**config.mk**
```make
export PLATFORM = ihp-sg13g2
export DESIGN_NAME = cp0_unit
export DESIGN_NICKNAME = d
export VERILOG_FILES = /design/src/rtl/cp0_unit_pkg.sv /design/src/rtl/cp0_unit_sync2.sv /design/src/rtl/cp0_unit.sv
export SDC_FILE = /design/constraint.sdc
export NUM_CORES = 1
export LEC_CHECK = 0
export BUFFER_PORTS_ARGS = -buffer_cell sg13g2_buf_2
export CAP_MARGIN = 40
export CORE_MARGIN = 20
export CORE_UTILIZATION = 51
export DETAILED_ROUTE_END_ITERATION = 8
export PLACE_DENSITY = 0.89
export SYNTH_ARGS = -nofsm -noshare
export SYNTH_HDL_FRONTEND = slang
export SYNTH_SLANG_ARGS = --single-unit
```
**constraint.sdc**
```tcl
create_clock -name clk -period 1.7 [get_ports clk]
set_clock_uncertainty 0.15 [all_clocks]
set_input_delay 0.34 -clock clk [delete_from_list [all_inputs] [get_ports clk]]
set_output_delay 0.34 -clock clk [all_outputs]
set_load 0.01 [all_outputs]
```
**src/rtl/cp0_unit_pkg.sv**
```systemverilog
// ============================================================================
// Module      : cp0_unit_pkg
// Description : Shared CP0 register numbers, ExcCode values and field layout.
// Revision    : 1.0 - initial release
// ============================================================================
`default_nettype none

package cp0_unit_pkg;

    localparam logic [4:0] C_CP0_BADVADDR = 5'd8;
    localparam logic [4:0] C_CP0_SR       = 5'd12;
    localparam logic [4:0] C_CP0_CAUSE    = 5'd13;
    localparam logic [4:0] C_CP0_EPC      = 5'd14;
    localparam logic [4:0] C_CP0_PRID     = 5'd15;

    localparam logic [4:0] C_EXC_INT  = 5'd0;
    localparam logic [4:0] C_EXC_ADEL = 5'd4;
    localparam logic [4:0] C_EXC_ADES = 5'd5;
    localparam logic [4:0] C_EXC_RI   = 5'd10;
    localparam logic [4:0] C_EXC_OV   = 5'd12;

    localparam int C_SR_IE       = 0;
    localparam int C_SR_EXL      = 1;
    localparam int C_SR_IM_LO    = 10;
    localparam int C_SR_IM_HI    = 15;
    localparam int C_CAUSE_EXC_LO = 2;
    localparam int C_CAUSE_EXC_HI = 6;
    localparam int C_CAUSE_IP_LO  = 10;
    localparam int C_CAUSE_IP_HI  = 15;
    localparam int C_CAUSE_BD     = 31;

    typedef struct packed {
        logic [5:0] im;
        logic       exl;
        logic       ie;
    } sr_t;

    function automatic logic [31:0] sr_pack(input sr_t s);
        logic [31:0] v;
        v                        = '0;
        v[C_SR_IM_HI:C_SR_IM_LO] = s.im;
        v[C_SR_EXL]              = s.exl;
        v[C_SR_IE]               = s.ie;
        return v;
    endfunction

endpackage

`default_nettype wire

```
**src/rtl/cp0_unit_sync2.sv**
```systemverilog
// ============================================================================
// Module      : sync2
// Description : Two-flop synchronizer for asynchronous level inputs.
// Revision    : 1.0 - initial release
// ============================================================================
`default_nettype none

module sync2 #(
    parameter int WIDTH = 6
) (
    input  logic             clk,
    input  logic             rst,
    input  logic [WIDTH-1:0] i_async,
    output logic [WIDTH-1:0] o_sync
);

    logic [WIDTH-1:0] r_meta;
    logic [WIDTH-1:0] r_sync;

    always_ff @(posedge clk) begin
        if (rst) begin
            r_meta <= '0;
            r_sync <= '0;
        end else begin
            r_meta <= i_async;
            r_sync <= r_meta;
        end
    end

    assign o_sync = r_sync;

endmodule

`default_nettype wire

```
**src/rtl/cp0_unit.sv**
```systemverilog
// ============================================================================
// Module      : cp0_unit
// Description : MIPS-style CP0 (SR/Cause/EPC/PRId), exception entry and eret.
//               Optional BadVAddr register enabled by CP0_BADVADDR_EN.
// Revision    : 1.0 - initial release
// ============================================================================
`default_nettype none

module cp0_unit
    import cp0_unit_pkg::*;
#(
    parameter logic [31:0] EXC_ENTRY = 32'h0000_4180,
    parameter logic [31:0] PRID_VAL  = 32'h0000_0018
) (
    input  logic        clk,
    input  logic        rst,
    input  logic [31:0] pcM,
    input  logic        exc_valid,
    input  logic [4:0]  exc_code,
    input  logic        bdM,
    input  logic [5:0]  hwint,
    input  logic        cp0_we,
    input  logic [4:0]  cp0_addr,
    input  logic [31:0] cp0_wdata,
    input  logic        eret,
`ifdef CP0_BADVADDR_EN
    input  logic [31:0] badvaddr,
`endif
    output logic [31:0] cp0_rdata,
    output logic        flush,
    output logic        npc_sel,
    output logic [31:0] npc,
    output logic        exl
);

    sr_t         r_sr;
    logic        r_bd;
    logic [4:0]  r_exc_code;
    logic [29:0] r_epc;
    logic [5:0]  w_ip;

    logic        w_int_req;
    logic        w_take_int;
    logic        w_take_exc;
    logic        w_enter;
    logic        w_do_eret;
    logic        w_do_mtc0;
    logic [31:0] w_pc_epc;
    logic [31:0] w_epc_val;
    logic        w_unused;

    // Cause.IP is the synchronizer output itself, giving two cycles hwint->IP
    sync2 #(.WIDTH(6)) u_sync_hwint (
        .clk     (clk),
        .rst     (rst),
        .i_async (hwint),
        .o_sync  (w_ip)
    );

    assign w_int_req  = r_sr.ie & ~r_sr.exl & (|(w_ip & r_sr.im));
    assign w_take_int = ~rst & w_int_req;
    assign w_take_exc = ~rst & exc_valid & ~r_sr.exl & ~w_int_req;
    assign w_enter    = w_take_int | w_take_exc;
    assign w_do_eret  = ~rst & eret & ~w_enter;
    assign w_do_mtc0  = ~rst & cp0_we & ~w_enter & ~eret;

    assign w_pc_epc  = bdM ? (pcM - 32'd4) : pcM;
    assign w_epc_val = {r_epc, 2'b00};
    assign w_unused  = ^w_pc_epc[1:0];

    assign flush   = w_enter | w_do_eret;
    assign npc_sel = w_enter | w_do_eret;
    assign npc     = w_enter ? EXC_ENTRY : w_epc_val;
    assign exl     = r_sr.exl;

    always_ff @(posedge clk) begin
        if (rst) begin
            r_sr       <= '0;
            r_bd       <= 1'b0;
            r_exc_code <= '0;
            r_epc      <= '0;
        end else if (w_enter) begin
            r_sr.exl   <= 1'b1;
            r_bd       <= bdM;
            r_exc_code <= w_take_int ? C_EXC_INT : exc_code;
            r_epc      <= w_pc_epc[31:2];
        end else if (w_do_eret) begin
            r_sr.exl   <= 1'b0;
        end else if (w_do_mtc0) begin
            case (cp0_addr)
                C_CP0_SR: begin
                    r_sr.im  <= cp0_wdata[C_SR_IM_HI:C_SR_IM_LO];
                    r_sr.exl <= cp0_wdata[C_SR_EXL];
                    r_sr.ie  <= cp0_wdata[C_SR_IE];
                end
                C_CP0_EPC: r_epc <= cp0_wdata[31:2];
                default:   ;
            endcase
        end
    end

`ifdef CP0_BADVADDR_EN
    logic [31:0] r_badvaddr;

    always_ff @(posedge clk) begin
        if (rst) begin
            r_badvaddr <= '0;
        end else if (w_take_exc && (exc_code == C_EXC_ADEL || exc_code == C_EXC_ADES)) begin
            r_badvaddr <= badvaddr;
        end
    end
`endif

    always_comb begin
        cp0_rdata = '0;
        case (cp0_addr)
            C_CP0_SR: cp0_rdata = sr_pack(r_sr);
            C_CP0_CAUSE: begin
                cp0_rdata[C_CAUSE_BD]                     = r_bd;
                cp0_rdata[C_CAUSE_IP_HI:C_CAUSE_IP_LO]    = w_ip;
                cp0_rdata[C_CAUSE_EXC_HI:C_CAUSE_EXC_LO]  = r_exc_code;
            end
            C_CP0_EPC:  cp0_rdata = w_epc_val;
            C_CP0_PRID: cp0_rdata = PRID_VAL;
`ifdef CP0_BADVADDR_EN
            C_CP0_BADVADDR: cp0_rdata = r_badvaddr;
`endif
            default:    cp0_rdata = '0;
        endcase
    end

endmodule

`default_nettype wire

```
==> impl_metrics.toml, run 1 <==
[detailed_routing]
via_per_inst = 5.537
dr_wl_metal4_um = 612
drc = 0
vias = 3693
drt-initial-drc-count = 249
route.metal3.wl_um = 7379
wirelength_um = 17300
first_pass_iters = 4
ant_nets = 0
wire_per_inst_um = 25.94
metal2_length_um = 9311

[grt]
grt_first_pass_wirelength_um = 25410
grt_max_degree = 9
grt-ovfl-total = 0
grt_antenna_before_repair = 0
grtUsageTotal_pct = 9.726
grt_pass1_vias = 3681

[timing]
max_freq_mhz = 544.9
period_share_pct = 108.0
setup_violations = 30
period_minus_slack_ns = 1.835
hold_viol = 0
finalWorstSetupSlack_ns = -0.1353
max_slew.worst_pin.slew_ns = 0.2810
rsz0062_at_grt = "yes"
maxSlewHeadroom_pct = 88.79
drv_slew = 0
fanout_violations = 0

[outcome]
violations = "setup timing"
outcome = "finished, violations left"

[power_and_ir_drop]
power.density_nw_per_um2 = 307.9
p_leak_uw = 0.2776
p_int_uw = 2234
p_sw_share_pct = 17.73
sequentialPowerShare_pct = 69.4
pwr-share-clk_pct = 16.9
p_comb_share_pct = 13.7
power_switching_uw = 481.5
ir_drop_v = 0.004496

[layout]
drive_above_1_share_pct = 29.99
area_delta_synth_final_pct = 35.30
fin_nets = 755
antenna_cells = 0
stdcell_count = 667

[synthesis]
syn_area_um2 = 6517
ys_warn_count = 1
seq_area_frac_synth_pct = 42.10
synth_cell_types = 32
syn-mean-instance-area_um2 = 15.33
synthCells = 425
synth_seq_cells = 56

[floorplan]
io_pins = 153
initial_core_util_pct = 52.71
rows = 29
die_h_um = 153.0
die_width_um = 153.0
dieArea_um2 = 23420
nWellTaps = 0
core_um2 = 12370

[clock_network]
cts.sinks = 56
cts_buffer_depth = 2
cts_tree = "built"
clockRootBuffer = "buf_4"
clk_latency_ns = 0.23
cts_buffers = 9
path_clk_slew_ns = 0.05
htree_levels = 3

[worst_setup_path]
endpoint_kind = "primary output"
cp.arrival_ns = 1.35
reg2reg_from = "r_sr[3]"
path_class = "reg2out"
crit_required_ns = 1.21
startpoint = "r_sr[3]"
crit_fanout = 8
startpoint_type = "register"

[job]
maxCapViolCount = 0

[placement]
dp_cells = 643
portBuffers = 148
dpl_worst_slack_ns = -0.01629
gp_congestion = 0.5843
dp_hpwl_um = 14290

[hold_path]
hold_path.class = "in2reg"
min_from = "hwint[5]"
layout make-up:
cell class | instances | area, um^2
fill | 591 | 3547
multi-input combinational | 323 | 3449
sequential | 56 | 2756
timing repair buffer | 210 | 2001
tie | 58 | 420.9
clock buffer | 9 | 130.6
inverter | 11 | 59.88
synth_stat cells, drive strengths merged:
cell	count	area [um^2]
a21oi	20	181.4
a221oi	1	14.52
a22oi	18	195.3
and2	55	499.0
and3	5	63.50
and4	1	14.52
buf	33	270.3
dfrbpq	56	2743
inv	11	59.88
mux2	34	616.9
nand2	25	185.1
nand2b	7	63.50
nand3	7	63.50
nand3b	3	38.10
nand4	2	21.77
nor2	36	261.3
nor2b	20	181.4
nor3	26	257.6
nor4	9	152.4
o21ai	26	235.9
or2	4	36.29
or3	1	12.70
or4	3	43.55
tiehi	1	7.258
tielo	1	7.258
xnor2	14	203.2
xor2	6	87.09
sequential cells by signal (all words and copies together) (netlist names):
register             count
r_epc                   30
u_sync_hwint.r_meta      6
r_sr                     7
r_exc_code               5
r_bd                     1
u_sync_hwint.o_sync      6
exl                      1
final timing paths:
kind / endpoint / slack, ns / depth (start not counted)
min reg2reg: u_sync_hwint.o_sync[3] / 0.11 / 1
max reg2reg: r_epc[2] / 0.05 / 10
max: npc[15] / -0.14 / 7
min: u_sync_hwint.r_meta[5] / 0.10 / 2
critical path, stage by stage (launching register included):
cell and delay, ns:
dfrbpq_2 0.20, a22oi_1 0.15, nand4_1 0.18, and3_1 0.13
nand2_2 0.13, buf_8 0.12, and2_1 0.11, buf_2 0.10
metal layers:
| metal | global-route usage [%] | share of wire, % | up-vias |
|---|---|---|---|
| Metal1 | - | - | 1911 |
| Metal2 | 25.50 | 54 | 1667 |
| Metal3 | 14.65 | 43 | 115 |
| Metal4 | 0.09747 | 3.5 | 0 |
| Metal5 | 0 | 0 | - |
metrics by stage:
stage          power [uW]  util (%)  setup TNS, ns  hold slack, ns  area, um^2
2_1_floorplan        2079         -              0         0.09636        6924
3_3_place_gp         2236     67.89              0         0.09840        8395
3_5_place_dp         2253     67.89        -0.1199         0.09943        8395
4_1_cts              2713     69.99        -0.4960         0.08531        8655
5_1_grt              2814     71.31         -6.273         0.07402        8818
6_report             2715     71.31         -3.026          0.1020        8818
power by group through the flow:
stage / Clock (uW) / Sequential, uW / Combinational (uW)
floorplan: 0 / 1890 / 184
global placement: 0 / 1900 / 333
detailed placement: 0 / 1910 / 347
CTS: 474 / 1880 / 356
global route: 524 / 1890 / 405
finish: 460 / 1880 / 372
cell usage in the layout, fill, tap and decap left out, types with 19 or more instances in the layout:
cell type    n
nor2b_1     20
dfrbpq_1    49
o21ai_1     26
nor3_1      23
nor2_1      35
nand2_1     21
mux2_1      34
buf_2      158
a21oi_1     19
and2_1      55
buf_1       40
tiehi       56
logic make-up (layout without fill, tap and decap cells):
| group | Yosys count | count (layout) | synth area share, % |
|---|---|---|---|
| compound gates | 65 | 65 | 9.623 |
| xor+xnor | 20 | 20 | 4.455 |
| buf+inv | 44 | 230 | 5.067 |
| flops | 56 | 56 | 42.10 |
| mux | 34 | 34 | 9.466 |
| other cells | 2 | 58 | 0.2227 |
| simple gates | 204 | 204 | 29.07 |
what timing repair did:
action                                  CTS  global route
cloned                                    0             0
pin swaps                                 6            15
resized for setup                        17            20
endpoints found under the setup margin   50            65
setup buffers                             8            10
hold buffers                              0             0
Power figures use the tool's default switching activity.
==> run 2: changes to the inputs <==
--- a/config.mk
+++ b/config.mk
@@ -10,7 +10,7 @@
 export CORE_MARGIN = 20
 export CORE_UTILIZATION = 51
 export DETAILED_ROUTE_END_ITERATION = 8
-export PLACE_DENSITY = 0.89
+export PLACE_DENSITY = 0.8
 export SYNTH_ARGS = -nofsm -noshare
 export SYNTH_HDL_FRONTEND = slang
 export SYNTH_SLANG_ARGS = --single-unit
==> run 2 against run 1 <==
Against the previous run: the flow still finishes with violations (setup timing); fmax grew 5.0%; combinational power is 2% higher; sequential power is essentially flat; first-iteration DRC count down 12%; register-to-register slack got worse by 0.05 ns; clock-buffer cell count unchanged; total power is 0.42% higher; critical path depth is 1 higher; critical path type unchanged; critical endpoint is now npc[30].
==> impl_metrics.toml, run 2 (synthesis results as in run 1) <==
[placement]
dpl_worst_slack_ns = -0.03151
gp_congestion = 0.5885
portBuffers = 148
dp_hpwl_um = 14060
dp_cells = 647
placed_area_um2 = 8442

[floorplan]
core_um2 = 12370
rows = 29
dieArea_um2 = 23420
initial_core_util_pct = 52.71
die_h_um = 153.0
io_pins = 153
die_width_um = 153.0
nWellTaps = 0

[timing]
period_share_pct = 102.9
max_freq_mhz = 571.9
max_slew.worst_pin.slew_ns = 0.2507
maxSlewHeadroom_pct = 90.00
finalWorstSetupSlack_ns = -0.04863
fanout_violations = 0
period_minus_slack_ns = 1.749
setup_violations = 28
rsz0062_at_grt = "yes"
hold_viol = 0
drv_slew = 0

[detailed_routing]
wire_per_inst_um = 25.31
vias = 3699
first_pass_iters = 4
drt-initial-drc-count = 219
ant_nets = 0
via_per_inst = 5.408
wirelength_um = 17310
drc = 0

[layout]
fin_nets = 772
n_fill_cell = 596
final_cell_area_um2 = 9016
stdcell_count = 684
final_common_cell = "buf_2"
regMostFlops = "r_epc"
largest_reg_flops = 30
antenna_cells = 0
final_cell_mix = "158 x buf_2, 56 x tiehi, 56 x buf_1"
final_util_pct = 72.91
drive_above_1_share_pct = 28.80
area_delta_synth_final_pct = 38.34
biggestRegsByFlops = "r_epc x30, r_sr x7"

[worst_setup_path]
crit_required_ns = 1.21
ff2ff_setup_slack_ns = 0
r2r-end = "r_exc_code[0]"
endpoint_kind = "primary output"
reg2reg_from = "r_sr[3]"
crit_fanout = 6
startpoint_type = "register"
cp.arrival_ns = 1.26
reg2reg_depth = 16
path_class = "reg2out"

[power_and_ir_drop]
ir_drop_v = 0.008737
p_leak_uw = 0.2655
power.density_nw_per_um2 = 302.5

[grt]
grt_pass1_vias = 3664
use_metal4_pct = 0.07797
grt-ovfl-total = 0
grt_max_degree = 9
grt_first_pass_wirelength_um = 25140
grt_antenna_before_repair = 0
grtUsagemetal3_pct = 14.36
grt.busiest_layer = "Metal2"
grtUsageTotal_pct = 9.578
grtUsagemetal2_pct = 25.22

[hold_path]
min_to = "u_sync_hwint.r_meta[3]"
hold_path.class = "in2reg"
min_from = "hwint[3]"
whs_path_depth = 2

[outcome]
outcome = "finished, violations left"
violations = "setup timing"

[clock_network]
cts_buffer_depth = 2
cts.sinks = 56
path_clk_slew_ns = 0.05
htree_levels = 3
cts_buffers = 9
clockRootBuffer = "buf_4"
clk_latency_ns = 0.23
cts_tree = "built"

[job]
maxCapViolCount = 0
[run 2: cell count changes in the layout (fill, tap and decap cells not counted), sizes merged]
cell and delta:
buf +17
[run 2: metrics by stage]
| step | setup TNS, ns | total power, uW | hold slack, ns |
|---|---|---|---|
| detailed placement | -0.04650 | 2257 | 0.09831 |
| global route | -4.154 | 2827 | 0.07025 |
| finish | -0.6248 | 2727 | 0.1029 |
| floorplan | 0 | 2079 | 0.09636 |
| global placement | 0 | 2243 | 0.09753 |
| CTS | -0.2488 | 2731 | 0.08804 |
[run 2: routing by layer]
metal   up-vias  routed length [um]
Metal3      115                7394
Metal2     1640                9239
Metal1     1944                   -
Metal4        0                 678
Metal5        -                   0
[run 2: repair_timing]
item,4_1_cts,5_1_grt
pin swaps,6,15
resized for setup,16,18
setup endpoints to repair,28,69
hold buffers,0,0
setup buffers,19,15
[run 2: worst max-delay path by stage]
stage                                 from             to  slack (ns)  cells past startpoint
finish                             r_sr[4]        npc[30]       -0.05                      8
global route        u_sync_hwint.o_sync[5]        npc[11]       -0.14                      8
CTS                                r_sr[6]        npc[21]       -0.03                      8
detailed placement                 pcM[18]      r_epc[23]       -0.03                      8
global placement               cp0_addr[4]  cp0_rdata[12]        0.04                      8
floorplan                          pcM[18]      r_epc[28]        0.17                      6
[run 2: where the power goes]
part / total (uW) / switching (uW) / internal (uW)
sequential: 1880 / 28.9 / 1850
combinational: 381 / 188 / 192
clock: 463 / 268 / 196
total: 2730 / 485 / 2240
[run 2: final cells by class]
| class | count | area (um^2) | area share (%) |
|---|---|---|---|
| multi-input cells | 323 | 3440 | 38.16 |
| flip-flops and latches | 56 | 2752 | 30.53 |
| repair buffers | 227 | 2212 | 24.53 |
| tie cells | 58 | 420.9 | 4.669 |
| clock buffers | 9 | 130.6 | 1.449 |
| inverters | 11 | 59.88 | 0.6641 |
[run 2: worst max-delay path, cell delays in order, from the launching register on]
cell      delay, ns
dfrbpq_2       0.20
a22oi_1        0.12
nand4_1        0.16
and3_1         0.14
nand2_2        0.06
buf_8          0.10
buf_8          0.08
and2_1         0.09
buf_2          0.09
==> run 3: changes to the inputs <==
--- a/config.mk
+++ b/config.mk
@@ -7,9 +7,10 @@
 export LEC_CHECK = 0
 export BUFFER_PORTS_ARGS = -buffer_cell sg13g2_buf_2
 export CAP_MARGIN = 40
-export CORE_MARGIN = 20
+export CORE_MARGIN = 35
 export CORE_UTILIZATION = 51
 export DETAILED_ROUTE_END_ITERATION = 8
+export HOLD_SLACK_MARGIN = 0.08
 export PLACE_DENSITY = 0.8
 export SYNTH_ARGS = -nofsm -noshare
 export SYNTH_HDL_FRONTEND = slang
==> run 3 against run 2 <==
Against the previous run: the flow still finishes with violations (setup timing); cell count is 1.2% higher; worst hold slack better by 0.0087 ns; sequential power hardly changed; via count is 2.2% higher; non-clock buffer count is 8 higher; largest cell class unchanged.
==> impl_metrics.toml, run 3 (synthesis results as in run 1) <==
[placement]
dp_cells = 646
gp_congestion = 0.5761
portBuffers = 148
dp_hpwl_um = 16390
dpl_worst_slack_ns = -0.01551

[grt]
grt-ovfl-total = 0
grtUsageTotal_pct = 7.543
grt_pass1_vias = 3772
grt.busiest_layer = "Metal2"
grt_max_degree = 9
use_metal4_pct = 0
grtUsagemetal2_pct = 18.91
grt_first_pass_wirelength_um = 27780
grt_antenna_before_repair = 0
grtUsagemetal3_pct = 11.97

[hold_path]
whs_path_depth = 1
min_from = "u_sync_hwint.r_meta[0]"
min_to = "u_sync_hwint.o_sync[0]"
hold_path.class = "reg2reg"

[clock_network]
htree_levels = 3
cts_buffers = 9
cts.sinks = 56
clockRootBuffer = "buf_4"
path_clk_slew_ns = 0.05
clk_latency_ns = 0.23
cts_tree = "built"
cts_buffer_depth = 2

[timing]
period_share_pct = 102.3
max_slew.worst_pin.slew_ns = 0.2255
maxSlewHeadroom_pct = 91.01
hold_viol = 0
rsz0062_at_grt = "yes"
max_freq_mhz = 575.2
finalWorstSetupSlack_ns = -0.03849
drv_slew = 0
fanout_violations = 0
period_minus_slack_ns = 1.738
setup_violations = 26

[detailed_routing]
vias = 3779
wirelength_um = 19660
via_per_inst = 5.461
ant_nets = 0
first_pass_iters = 4
wire_per_inst_um = 28.41
drc = 0
drt-initial-drc-count = 190

[power_and_ir_drop]
ir_drop_v = 0.004405
power_switching_uw = 488.4
p_int_uw = 2248
p_leak_uw = 0.2648
p_sw_share_pct = 17.85
p_total_uw = 2737
sequentialPowerShare_pct = 68.8
pwr-share-clk_pct = 16.9
p_comb_share_pct = 14.3
power.density_nw_per_um2 = 300.8

[layout]
final_util_pct = 73.57
stdcell_count = 692
largest_reg_flops = 30
n_fill_cell = 580
antenna_cells = 0
final_cell_mix = "156 x buf_2, 61 x buf_1, 56 x tiehi"
regArea_um2 = 2756
drive_above_1_share_pct = 28.47
biggestRegsByFlops = "r_epc x30, r_sr x7"
area_delta_synth_final_pct = 39.59
multi_input_area_um2 = 3447
final_common_cell = "buf_2"
regMostFlops = "r_epc"
fin_nets = 780

[worst_setup_path]
crit_fanout = 6
critical_path.top_delay_family = "simple AND/OR/NAND/NOR gates"
endpoint_kind = "primary output"
path_class = "reg2out"
cp.arrival_ns = 1.25
reg2reg_depth = 10
startpoint_type = "register"
crit_required_ns = 1.21
r2r-end = "r_epc[4]"
crit_slowest_cell = "dfrbpq_2"
reg2reg_from = "r_sr[7]"
critical_path.cell_chain = "a22oi_1 -> nand4_1 -> and3_1 -> nand2_2 -> buf_8 -> buf_8 -> and2_1 -> buf_2"
ff2ff_setup_slack_ns = 0.09
cp_common_cell = "buf_8"
cp_slowest_stage_delay_ns = 0.20
worst-path-buf-inv = 3

[floorplan]
initial_core_util_pct = 52.71
die_width_um = 183.0
core_um2 = 12370
dieArea_um2 = 33510
die_h_um = 183.0
nWellTaps = 0
rows = 29
io_pins = 153

[job]
maxCapViolCount = 0

[outcome]
violations = "setup timing"
outcome = "finished, violations left"
run 3: layer usage:
metal | share of wire [%] | wire length, um | vias to the layer above
Metal5 | 0 | 0 | -
Metal2 | 51 | 10020 | 1660
Metal3 | 44 | 8604 | 156
Metal4 | 5.3 | 1033 | 0
Metal1 | - | - | 1963
run 3: worst max path at each step:
stage	start	cells past startpoint	slack [ns]	to
global route	r_sr[4]	8	-0.16	npc[21]
floorplan	pcM[18]	6	0.17	r_epc[28]
finish	r_sr[7]	8	-0.04	npc[30]
global placement	cp0_addr[4]	8	0.02	r_epc[11]
detailed placement	pcM[18]	8	-0.02	r_epc[28]
CTS	r_sr[7]	8	-0.03	npc[30]
run 3: timing repair:
item | in CTS | in global routing
pin swaps | 7 | 19
hold endpoints to repair | 0 | 6
gates cloned | 0 | 0
hold buffers | 0 | 6
setup endpoints to repair | 31 | 62
setup buffers | 20 | 14
gates resized for setup | 20 | 11
run 3: area by class of cell:
type                    count  area share, %
inverters                  11         0.6582
flip-flops and latches     56          30.30
multi-input cells         323          37.89
tie cells                  58          4.627
clock buffers               9          1.436
repair buffers            235          25.09
run 3: per-stage QoR:
stage               hold WS (ns)  TNS [ns]  cell area [um^2]
global placement         0.09832         0              8464
finish                    0.1115   -0.4801              9097
detailed placement       0.09981  -0.02967              8464
global route              0.1003    -4.009              9097
CTS                      0.08897   -0.4155              8874
floorplan                0.09636         0              6924
run 3: power by group through the flow:
stage / clock, uW / sequential [uW] / combinational, uW
after floorplan: 0 / 1890 / 184
after global placement: 0 / 1900 / 346
after detailed placement: 0 / 1910 / 357
after global routing: 524 / 1880 / 429
after CTS: 478 / 1880 / 373
final: 463 / 1880 / 392
